<file path="config.mk">
export PLATFORM = asap7
export DESIGN_NAME = vm_multi_item_ctrl
export DESIGN_NICKNAME = d
export VERILOG_FILES = /design/src/rtl/vm_multi_pkg.sv /design/src/rtl/vm_timeout_timer.sv /design/src/rtl/vm_multi_item_ctrl.sv
export SDC_FILE = /design/constraint.sdc
export NUM_CORES = 1
export LEC_CHECK = 0
export BUFFER_PORTS_ARGS = -buffer_cell BUFx2_ASAP7_75t_R
export CORE_ASPECT_RATIO = 0.7
export CORE_MARGIN = 2
export CORE_UTILIZATION = 40
export CORNER = BC
export CTS_BUF_LIST = BUFx2_ASAP7_75t_R
export DETAILED_ROUTE_END_ITERATION = 10
export GPL_TIMING_DRIVEN = 0
export SLEW_MARGIN = 10
export SYNTH_ARGS = -nofsm -noshare
export SYNTH_HDL_FRONTEND = slang
export SYNTH_HIERARCHICAL = 1
export SYNTH_MINIMUM_KEEP_SIZE = 0
export SYNTH_SLANG_ARGS = --single-unit
</file>
<file path="constraint.sdc">
# times in ps, capacitances in fF
create_clock -name clk -period 530 [get_ports clk]
set_input_delay 26.5 -clock clk [delete_from_list [all_inputs] [get_ports clk]]
set_output_delay 26.5 -clock clk [all_outputs]
set_load 2 [all_outputs]
</file>
<file path="src/rtl/vm_multi_pkg.sv">
// Shared types for the multi-item vending controller: FSM states,
// status codes, coin encodings and coin values in cents.
package vm_multi_pkg;

    typedef enum logic [5:0] {
        ST_IDLE          = 6'b000001,
        ST_RESTOCK       = 6'b000010,
        ST_CHECK_ITEM    = 6'b000100,
        ST_INSERT_COINS  = 6'b001000,
        ST_CHECK_BALANCE = 6'b010000,
        ST_DISPENSE      = 6'b100000
    } state_t;

    typedef enum logic [1:0] {
        STAT_IDLE         = 2'd0,
        STAT_AVAILABLE    = 2'd1,
        STAT_OUT_OF_STOCK = 2'd2,
        STAT_ERROR        = 2'd3
    } status_t;

    typedef enum logic [1:0] {
        COIN_NONE    = 2'b00,
        COIN_NICKEL  = 2'b01,
        COIN_DIME    = 2'b10,
        COIN_QUARTER = 2'b11
    } coin_t;

    localparam int NICKEL_VAL  = 5;
    localparam int DIME_VAL    = 10;
    localparam int QUARTER_VAL = 25;

    function automatic logic [4:0] coin_value(input coin_t c);
        logic [4:0] v;
        unique case (c)
            COIN_NICKEL:  v = 5'(NICKEL_VAL);
            COIN_DIME:    v = 5'(DIME_VAL);
            COIN_QUARTER: v = 5'(QUARTER_VAL);
            default:      v = '0;
        endcase
        return v;
    endfunction

endpackage

</file>
<file path="src/rtl/vm_timeout_timer.sv">
// Watchdog down-counter for the coin-insertion phase.
// Ports: clk, hrst (sync, active-high), load (reload to TIMEOUT_CYC),
// en (count down one step), expired (counter is at zero).
module vm_timeout_timer #(
    parameter int TIMEOUT_CYC = 255,
    localparam int TW = $clog2(TIMEOUT_CYC + 1)
) (
    input  logic clk,
    input  logic hrst,
    input  logic load,
    input  logic en,
    output logic expired
);

    logic [TW-1:0] cnt;

    always_ff @(posedge clk) begin
        if (hrst || load) begin
            cnt <= TW'(TIMEOUT_CYC);
        end else if (en && cnt != '0) begin
            cnt <= cnt - TW'(1);
        end
    end

    assign expired = (cnt == '0);

endmodule

</file>
<file path="src/rtl/vm_multi_item_ctrl.sv">
// Multi-item vending controller: restock, item check, coin collection,
// balance check and dispense, with per-slot stock and price registers.
// Inputs: clk, hrst (sync hard reset), srst (cancel), valid/item/count/cost
// (restock), sel_vld/sel_idx (selection), coins, select (confirm).
// Outputs: product_vld/product, balance, status, info, insert_coins,
// refund_vld/refund. Define VM_REFUND_EN to refund on cancel/timeout;
// otherwise the collected amount is kept as credit.
module vm_multi_item_ctrl
    import vm_multi_pkg::*;
#(
    parameter int N_ITEMS     = 8,
    parameter int CNT_W       = 5,
    parameter int MAX_STOCK   = 16,
    parameter int COST_W      = 16,
    parameter int TIMEOUT_CYC = 255,
    localparam int IDX_W      = $clog2(N_ITEMS)
) (
    input  logic              clk,
    input  logic              hrst,
    input  logic              srst,
    input  logic              valid,
    input  logic [IDX_W-1:0]  item,
    input  logic [CNT_W-1:0]  count,
    input  logic [COST_W-1:0] cost,
    input  logic              sel_vld,
    input  logic [IDX_W-1:0]  sel_idx,
    input  logic [1:0]        coins,
    input  logic              select,
    output logic              product_vld,
    output logic [IDX_W-1:0]  product,
    output logic [COST_W-1:0] balance,
    output logic [1:0]        status,
    output logic [COST_W-1:0] info,
    output logic              insert_coins,
    output logic              refund_vld,
    output logic [COST_W-1:0] refund
);

    state_t state, state_n;

    logic [CNT_W-1:0]  stock [N_ITEMS];
    logic [COST_W-1:0] price [N_ITEMS];

    logic [IDX_W-1:0]  sel_q, sel_n;
    logic [COST_W-1:0] amount, amount_n;
    logic [COST_W-1:0] balance_n, info_n;
    logic [1:0]        status_n;
    logic              product_vld_n;
    logic [IDX_W-1:0]  product_n;

    logic              stock_we, price_we;
    logic [IDX_W-1:0]  stock_idx;
    logic [CNT_W-1:0]  stock_wd;

    logic [CNT_W:0]    rs_sum;
    logic [COST_W:0]   coin_sum;
    logic [COST_W-1:0] amt_in, cancel_amt;
    logic              in_ins, cancel;
    logic              timer_load, timer_en, expired;

    assign in_ins       = (state == ST_INSERT_COINS);
    assign insert_coins = in_ins;

`ifdef VM_REFUND_EN
    logic              refund_vld_n;
    logic [COST_W-1:0] refund_n;
`endif

    vm_timeout_timer #(.TIMEOUT_CYC(TIMEOUT_CYC)) u_timer (
        .clk     (clk),
        .hrst    (hrst),
        .load    (timer_load),
        .en      (timer_en),
        .expired (expired)
    );

    always_comb begin
        rs_sum   = {1'b0, stock[item]} + {1'b0, count};
        coin_sum = {1'b0, amount}
                 + (COST_W+1)'(coin_value(coin_t'(coins)));
        // Saturate the running amount at all-ones.
        amt_in   = coin_sum[COST_W] ? '1 : coin_sum[COST_W-1:0];
        // A coin in the cancel/timeout cycle is already part of amt_in.
        cancel     = (srst && state != ST_IDLE)
                   || (in_ins && expired && !select);
        cancel_amt = in_ins ? amt_in : amount;

        state_n       = state;
        sel_n         = sel_q;
        amount_n      = amount;
        balance_n     = balance;
        info_n        = info;
        status_n      = status;
        product_vld_n = 1'b0;
        product_n     = product;
        stock_we      = 1'b0;
        stock_idx     = item;
        stock_wd      = rs_sum[CNT_W-1:0];
        price_we      = 1'b0;
        timer_load    = 1'b0;
`ifdef VM_REFUND_EN
        refund_vld_n  = 1'b0;
        refund_n      = '0;
`endif

        if (cancel) begin
            state_n = ST_IDLE;
`ifdef VM_REFUND_EN
            amount_n     = '0;
            refund_vld_n = (cancel_amt != '0);
            refund_n     = cancel_amt;
`else
            amount_n = cancel_amt;
`endif
        end else begin
            unique case (state)
                ST_IDLE: begin
                    if (valid) begin
                        state_n = ST_RESTOCK;
                    end else if (sel_vld) begin
                        state_n   = ST_CHECK_ITEM;
                        sel_n     = sel_idx;
                        balance_n = '0;
                    end
                end
                ST_RESTOCK: begin
                    if (!valid) begin
                        state_n = ST_IDLE;
                    end else begin
                        if (rs_sum > (CNT_W+1)'(MAX_STOCK)) begin
                            status_n = STAT_ERROR;
                        end else begin
                            stock_we = 1'b1;
                        end
                        price_we = (cost != '0);
                    end
                end
                ST_CHECK_ITEM: begin
                    if (stock[sel_q] != '0) begin
                        status_n   = STAT_AVAILABLE;
                        info_n     = price[sel_q];
                        state_n    = ST_INSERT_COINS;
                        timer_load = 1'b1;
                    end else begin
                        status_n = STAT_OUT_OF_STOCK;
                        state_n  = ST_IDLE;
                    end
                end
                ST_INSERT_COINS: begin
                    amount_n   = amt_in;
                    timer_load = (coins != 2'b00);
                    if (select) begin
                        state_n = ST_CHECK_BALANCE;
                    end
                end
                ST_CHECK_BALANCE: begin
                    if (amount >= price[sel_q]) begin
                        balance_n     = amount - price[sel_q];
                        product_vld_n = 1'b1;
                        product_n     = sel_q;
                        stock_we      = 1'b1;
                        stock_idx     = sel_q;
                        stock_wd      = stock[sel_q] - CNT_W'(1);
                        amount_n      = '0;
                        state_n       = ST_DISPENSE;
                    end else begin
                        state_n    = ST_INSERT_COINS;
                        timer_load = 1'b1;
                    end
                end
                ST_DISPENSE: begin
                    state_n = ST_IDLE;
                end
                default: begin
                    state_n = ST_IDLE;
                end
            endcase
        end

        timer_en = in_ins && !timer_load;
    end

    always_ff @(posedge clk) begin
        if (hrst) begin
            state       <= ST_IDLE;
            sel_q       <= '0;
            amount      <= '0;
            balance     <= '0;
            info        <= '0;
            status      <= STAT_IDLE;
            product_vld <= 1'b0;
            product     <= '0;
            for (int i = 0; i < N_ITEMS; i++) begin
                stock[i] <= '0;
                price[i] <= '0;
            end
        end else begin
            state       <= state_n;
            sel_q       <= sel_n;
            amount      <= amount_n;
            balance     <= balance_n;
            info        <= info_n;
            status      <= status_n;
            product_vld <= product_vld_n;
            product     <= product_n;
            if (stock_we) begin
                stock[stock_idx] <= stock_wd;
            end
            if (price_we) begin
                price[item] <= cost;
            end
        end
    end

`ifdef VM_REFUND_EN
    always_ff @(posedge clk) begin
        if (hrst) begin
            refund_vld <= 1'b0;
            refund     <= '0;
        end else begin
            refund_vld <= refund_vld_n;
            refund     <= refund_n;
        end
    end
`else
    assign refund_vld = 1'b0;
    assign refund     = '0;
`endif

endmodule
</file>
==> metrics.txt, run 1 <==
outcome finished clean; Gate power share 26.8%; Sw Ratio 32.8%; Critical Path End Type flop; Post-Synthesis Cell Area 204 um^2; clock skew 9.57 ps; Initial Utilization 40.7%; Compound-Gate Fraction of Synth Area 33.6%; largest family of logic cells by synthesized area compound AO/OA/AOI/OAI gates; Main synth FF type DFFHQNx1; Fmax 1940 MHz; top-level I/O count 91; IR drop worst, VDD 2.29 mV; height of the die 22.9 um; H-tree levels 2; r2r endpoint u_timer/cnt[6]$_SDFFE_PP1P_; first-pass GRT wire length 8.86 mm; CP Data Arrival Time 584 ps; DRC Markers 0; routed len/inst 3.06 um; internal power 1.04 mW; hold slack 4.70 ps; Static Leak 160 nW; die width 31.0 um; data required time at the worst endpoint 598 ps; final instance area 226 um^2; antenna cells 0; initial detailed-routing violation count 323; register area share after synthesis 34.6%; Final Max Tran Viols 0; Post-Syn Instances 1629; sequential share of power 45.3%; most numerous cell in the Yosys netlist DFFHQNx1; layout cell share with drive strength beyond 1 43.2%; vias in the first global route 14300; worst slew pin tran 73.4 ps; Period minus WS final 516 ps; period utilization 97.3%; Core Rows 69; Yosys top cell area share 34.6%; post-synthesis adder-cell area fraction 1.31%; CTS Buffer Depth 3; switching power 0.505 mW; XOR/XNOR share of the synthesized area 2.76%; DR pass1 iterations 4; Critical-path top delay cell DFFHQNx1; drt total wl 6.17 mm; CP cell instances BUFx6f -> BUFx3 -> INVx1 -> BUFx4f -> OA211x2 -> AO21x1 -> OA21x2 -> AND2x4 -> FAx1 -> INVx1 -> AND2x2 -> OA31x2 -> MAJx2 -> OR5x1 -> AO21x2 -> AO21x2 -> AO21x1 -> OR3x1 -> AOI21x1 -> AND4x2 -> AND4x1 -> OR3x2; Setup CP Type flop to flop; Mean Syn Cell Area 0.125 um^2; Final GP Congestion 0.600; RSZ-0062 raised after global routing no; clock power share 27.9%; clock-pin transition on the worst setup and hold timing paths 22 ps; YS warnings 33; Num CTS Buffers 43; worst min-delay path category primary input to flop; Final Non-Filler Cells 2019; grt total ovfl 0; CTS Sinks 242; Synth top cells by count DFFHQNx1, OA21x2, INVx1; port buffer count 55; async set or reset register ratio after synthesis 0%; crit start category flop; Synth area leaders DFFHQNx1, OA21x2, OAI21x1; post-synthesis simple-gate area fraction 16.9%; nets 1861; R2R setup slack 14 ps; worst-path maximum fanout 10; HPWL after DPL 4.45 mm; number of synthesized register bits 242; R2R depth 22; Hold Path End price[4][6]$_SDFFCE_PN0P_; Distinct cells, synth 47; Hold Path Stages 4; vias per std cell 8.21; root buffer cell BUFx2; final hold violations 0; # setup viols final 0; # Max-Cap Violations 0; Post-DP Area 215 um^2; Total GRT Usage 10.0%; CTS tree done; leading area contributor after synthesis DFFHQNx1; CP max stage delay 42 ps; Slew Limit Headroom 77.1%; Placed Cells 1873; largest net degree at the start of global routing 20; core area 501 um^2; Area Growth Syn to Fin 10.6%; Antenna Violating Nets Remaining 0; Via Count 16600; hold_sp cost[6]; PD cells 6830 nW/um^2; fillers 2598; Worst-Skew Late Latency 78 ps; DIE AREA 709 um^2
-- power groups by stage --
stage	registers, mW	logic [mW]	clock network (mW)
detailed placement	0.726	0.386	0
CTS	0.699	0.407	0.427
global route	0.698	0.426	0.457
global placement	0.726	0.385	0
floorplan	0.725	0.323	0
finish	0.699	0.412	0.430
-- sequential cells by signal, summed over array words and instances (netlist names), 3 cells and up, named ones only --
name	count
amount	16
balance	16
info	16
price	128
product	3
sel_q	3
state	6
stock	40
u_timer/cnt	8
-- worst max-delay path by stage --
| stage | startpoint | to | slack, ps | depth (start not counted) |
|---|---|---|---|---|
| 6_report | flop | u_timer/cnt[6]$_SDFFE_PP1P_ | 14 | 22 |
| 3_3_place_gp | flop | u_timer/cnt[6]$_SDFFE_PP1P_ | -54 | 26 |
| 3_5_place_dp | flop | u_timer/cnt[6]$_SDFFE_PP1P_ | -56 | 26 |
| 2_1_floorplan | flop | u_timer/cnt[6]$_SDFFE_PP1P_ | 0.07 | 26 |
| 4_1_cts | flop | u_timer/cnt[6]$_SDFFE_PP1P_ | 0.6 | 23 |
| 5_1_grt | flop | u_timer/cnt[6]$_SDFFE_PP1P_ | 0.6 | 24 |
-- layout make-up --
class	count	area, um^2	share of cell area (%)
multi-input combinational	1039	111	49.4
sequential	242	70.6	31.3
buffer	167	14.9	6.61
timing repair buffer	134	10.0	4.45
inverter	176	7.71	3.42
tap	173	5.04	2.24
clock buffer	60	4.37	1.94
tie	17	0.744	0.330
clock inverter	11	0.700	0.310
-- stage by stage --
stage	setup TNS [ps]	setup WS (ps)	utilization, %	power [mW]
after floorplan	0	0.0662	-	1.05
after global placement	-299	-54.1	42.9	1.11
after detailed placement	-316	-55.9	42.9	1.11
after CTS	0	0.578	44.9	1.53
after global routing	0	0.596	45.0	1.58
final	0	14.3	45.0	1.54
-- logic make-up (layout without fill, tap and decap cells) --
| group | count (synthesis) | after routing |
|---|---|---|
| simple gates | 372 | 372 |
| buf+inv | 347 | 548 |
| fa+ha+maj | 17 | 17 |
| other cells | 1 | 17 |
| compound gates | 615 | 615 |
| xor+xnor | 35 | 35 |
| flops | 242 | 242 |
-- layout by cell type (no fill, tap or decap), types with 6 or more instances in the layout --
master / n
AND4x1: 14
OA211x2: 91
XOR2x2: 6
BUFx6f: 20
DFFHQNx1: 241
AO221x1: 8
FAx1: 6
AO21x1: 86
INVx2: 10
OA21x2: 179
AO21x2: 17
MAJx2: 11
NOR2x1: 40
BUFx2: 306
AO32x1: 74
NAND2x1: 117
OR2x2: 26
OAI21x1: 98
AOI21x1: 22
XNOR2x2: 28
AND3x1: 25
BUFx3: 25
OAI22x1: 17
NOR3x1: 18
TIELOx1: 17
OR4x1: 9
INVx1: 175
OA31x2: 6
AND2x2: 48
OR3x1: 64
-- repair_timing --
action	4_1_cts	5_1_grt
cloned	0	0
setup buffers	13	1
hold endpoints to repair	152	12
endpoints found under the setup margin	15	7
pin swaps	7	3
hold buffers	59	6
gates resized for setup	6	4
-- layer usage --
layer | track usage, % | vias to the layer above | routed length (um) | share of wire [%]
M1 | - | 6020 | - | -
M2 | 26.2 | 9129 | 2580 | 42
M3 | 17.0 | 1270 | 2520 | 41
M4 | 4.51 | 151 | 921 | 15
M5 | 1.70 | 2 | 147 | 2.4
M6 | 0 | 0 | 1 | 0.016
M7 | 0 | - | 0 | 0
-- critical path, delay by kind of cell (launching register included) --
family / cells / cell delay [ps]
buffers and inverters: 5 / 93
and+or+nand+nor: 7 / 158
adders and majority gates: 2 / 44
DFF: 1 / 42
AOI/OAI and AO/OA: 8 / 160
Note: power is estimated with default switching activity, not from simulation.
==> run 2, diff against run 1 <==
CORE_UTILIZATION = 57   (was 40)
PLACE_DENSITY = 0.8   (was unset)
==> run 2 against run 1 <==
Compared with the run above: core utilization increased by 18 points; largest power group unchanged; sequential power barely moved; non-clock buffer count shrank 3; global-route usage grew 2.2 points; first-iteration DRC count up 45%.
==> metrics.txt, run 2 (synthesized netlist as in run 1, its figures left out) <==
Placed Cells 1816; HPWL after DPL 4.00 mm; clock skew 9.96 ps; Total GRT Usage 12.3%; CTS tree done; most common library cell in the layout ignoring fill and taps BUFx2; root buffer cell BUFx2; # setup viols final 0; fillers 1897; layout cell share with drive strength beyond 1 43.1%; max reg flops 128; DR pass1 iterations 4; setup tns final 0 ps; period utilization 97.9%; final hold violations 0; first-pass GRT wire length 8.12 mm; Crit path buffers/inverters 7; Critical-path top delay cell DFFHQNx1; nets 1857; largest net degree at the start of global routing 20; die width 26.6 um; DIE AREA 528 um^2; Final GP Congestion 0.628; worst slew pin tran 67.2 ps; antenna cells 0; Final Max Tran Viols 0; largest reg by FF count price; # Max-Cap Violations 0; fin worst setup slack 11.1 ps; Antenna Violating Nets Remaining 0; most frequent cells in the layout BUFx2, DFFHQNx1, OA21x2, INVx1, NAND2x1; Fmax 1930 MHz; Via Count 16600; clock-pin transition on the worst setup and hold timing paths 21 ps; biggest regs price: 128 flops, stock: 40 flops; PD cells 6840 nW/um^2; data required time at the worst endpoint 596 ps; Slew Limit Headroom 79.0%; Core Rows 58; routed len/inst 2.83 um; DRC Markers 0; Power Total 1.53 mW; crit start category flop; core area 353 um^2; worst-path maximum fanout 19; Area Growth Syn to Fin 9.59%; CTS Buffer Depth 3; Worst-Skew Late Latency 77 ps; CTS Sinks 242; Post-DP Area 213 um^2; Most common cell on crit path BUFx12f; H-tree levels 2; vias per std cell 8.46; Static Leak 159 nW; height of the die 19.8 um; initial detailed-routing violation count 468; vias in the first global route 14300; port buffer count 55; top-level I/O count 91; CP Data Arrival Time 585 ps; worst min-delay path category primary input to flop; outcome finished clean; Setup CP Type flop to flop; Num CTS Buffers 42; CP top delay family compound AO/OA/AOI/OAI gates; Period minus WS final 519 ps; Final Non-Filler Cells 1960; dpl ws -48.6 ps; drt total wl 5.56 mm; RSZ-0062 raised after global routing no; CP max stage delay 41 ps; grt total ovfl 0; final instance area 224 um^2; Initial Utilization 57.8%; Critical Path End Type flop; IR drop worst, VDD 1.90 mV
==> run 2: final timing paths <==
check | slack (ps) | end | from | cells after the start
setup / recovery | 11 | u_timer/cnt[4]$_SDFFE_PP1P_ | flop | 25
hold / removal | 3 | state[0]$_SDFFE_PP1P_ | sel_vld | 5
setup reg to reg | 11 | u_timer/cnt[4]$_SDFFE_PP1P_ | flop | 25
hold reg to reg | 38 | u_timer/cnt[7]$_SDFFE_PP1P_ | u_timer/cnt[7]$_SDFFE_PP1P_ | 1
==> run 2: worst reg2reg max path, stage delays in order, from the launching register on <==
cell and delay (ps):
DFFHQNx1 41, BUFx6f 15, BUFx12f 17, BUFx12f 31, BUFx12f 14, BUFx12f 19, NAND2x1 6, OA211x2 26
OR3x1 21, OA21x2 17, AND2x4 17, FAx1 19, INVx1 13, AND2x2 18, OA31x2 17, MAJx2 21
OR5x1 29, AO21x2 23, AO21x2 22, AO21x2 19, OR3x1 21, AOI21x1 13, BUFx3 17, AND2x2 17
AND2x4 14, AO221x2 23
==> run 2: repair_timing <==
item / CTS / global route
hold endpoints to repair: 151 / 11
setup buffers: 9 / 6
hold buffers: 55 / 5
setup endpoints to repair: 8 / 8
pin swaps: 4 / 5
resized for setup: 4 / 0
==> run 2: through the flow <==
step                hold slack [ps]  utilization (%)
finish                         3.09             63.4
detailed placement             37.6             60.4
global route                 0.0540             63.4
global placement               37.0             60.4
floorplan                      29.3                -
CTS                            1.18             63.2
==> run 2: power by group <==
| group | total [mW] | leakage, nW | switching (mW) | internal [mW] |
|---|---|---|---|---|
| logic | 0.407 | 116 | 0.219 | 0.188 |
| registers | 0.699 | 39.6 | 0.00489 | 0.694 |
| clock network | 0.424 | 3.03 | 0.269 | 0.155 |
| total | 1.53 | 159 | 0.493 | 1.04 |
==> run 2: area by class of cell <==
type | count | area [um^2] | share of cell area, %
multi-input combinational | 1039 | 111 | 49.9
sequential | 242 | 70.6 | 31.6
buffer | 168 | 14.9 | 6.65
timing repair buffer | 130 | 9.70 | 4.34
inverter | 176 | 7.70 | 3.44
clock buffer | 60 | 4.37 | 1.96
tap | 116 | 3.38 | 1.51
tie | 17 | 0.744 | 0.333
clock inverter | 12 | 0.729 | 0.326
==> run 2: per-layer routing <==
metal | track usage, % | vias up | wire [um]
M1 | - | 6013 | -
M2 | 30.0 | 8754 | 1920
M3 | 22.5 | 1599 | 2410
M4 | 4.84 | 196 | 1010
M5 | 2.69 | 10 | 192
M6 | 0.217 | 0 | 15
M7 | 0.0216 | - | 0
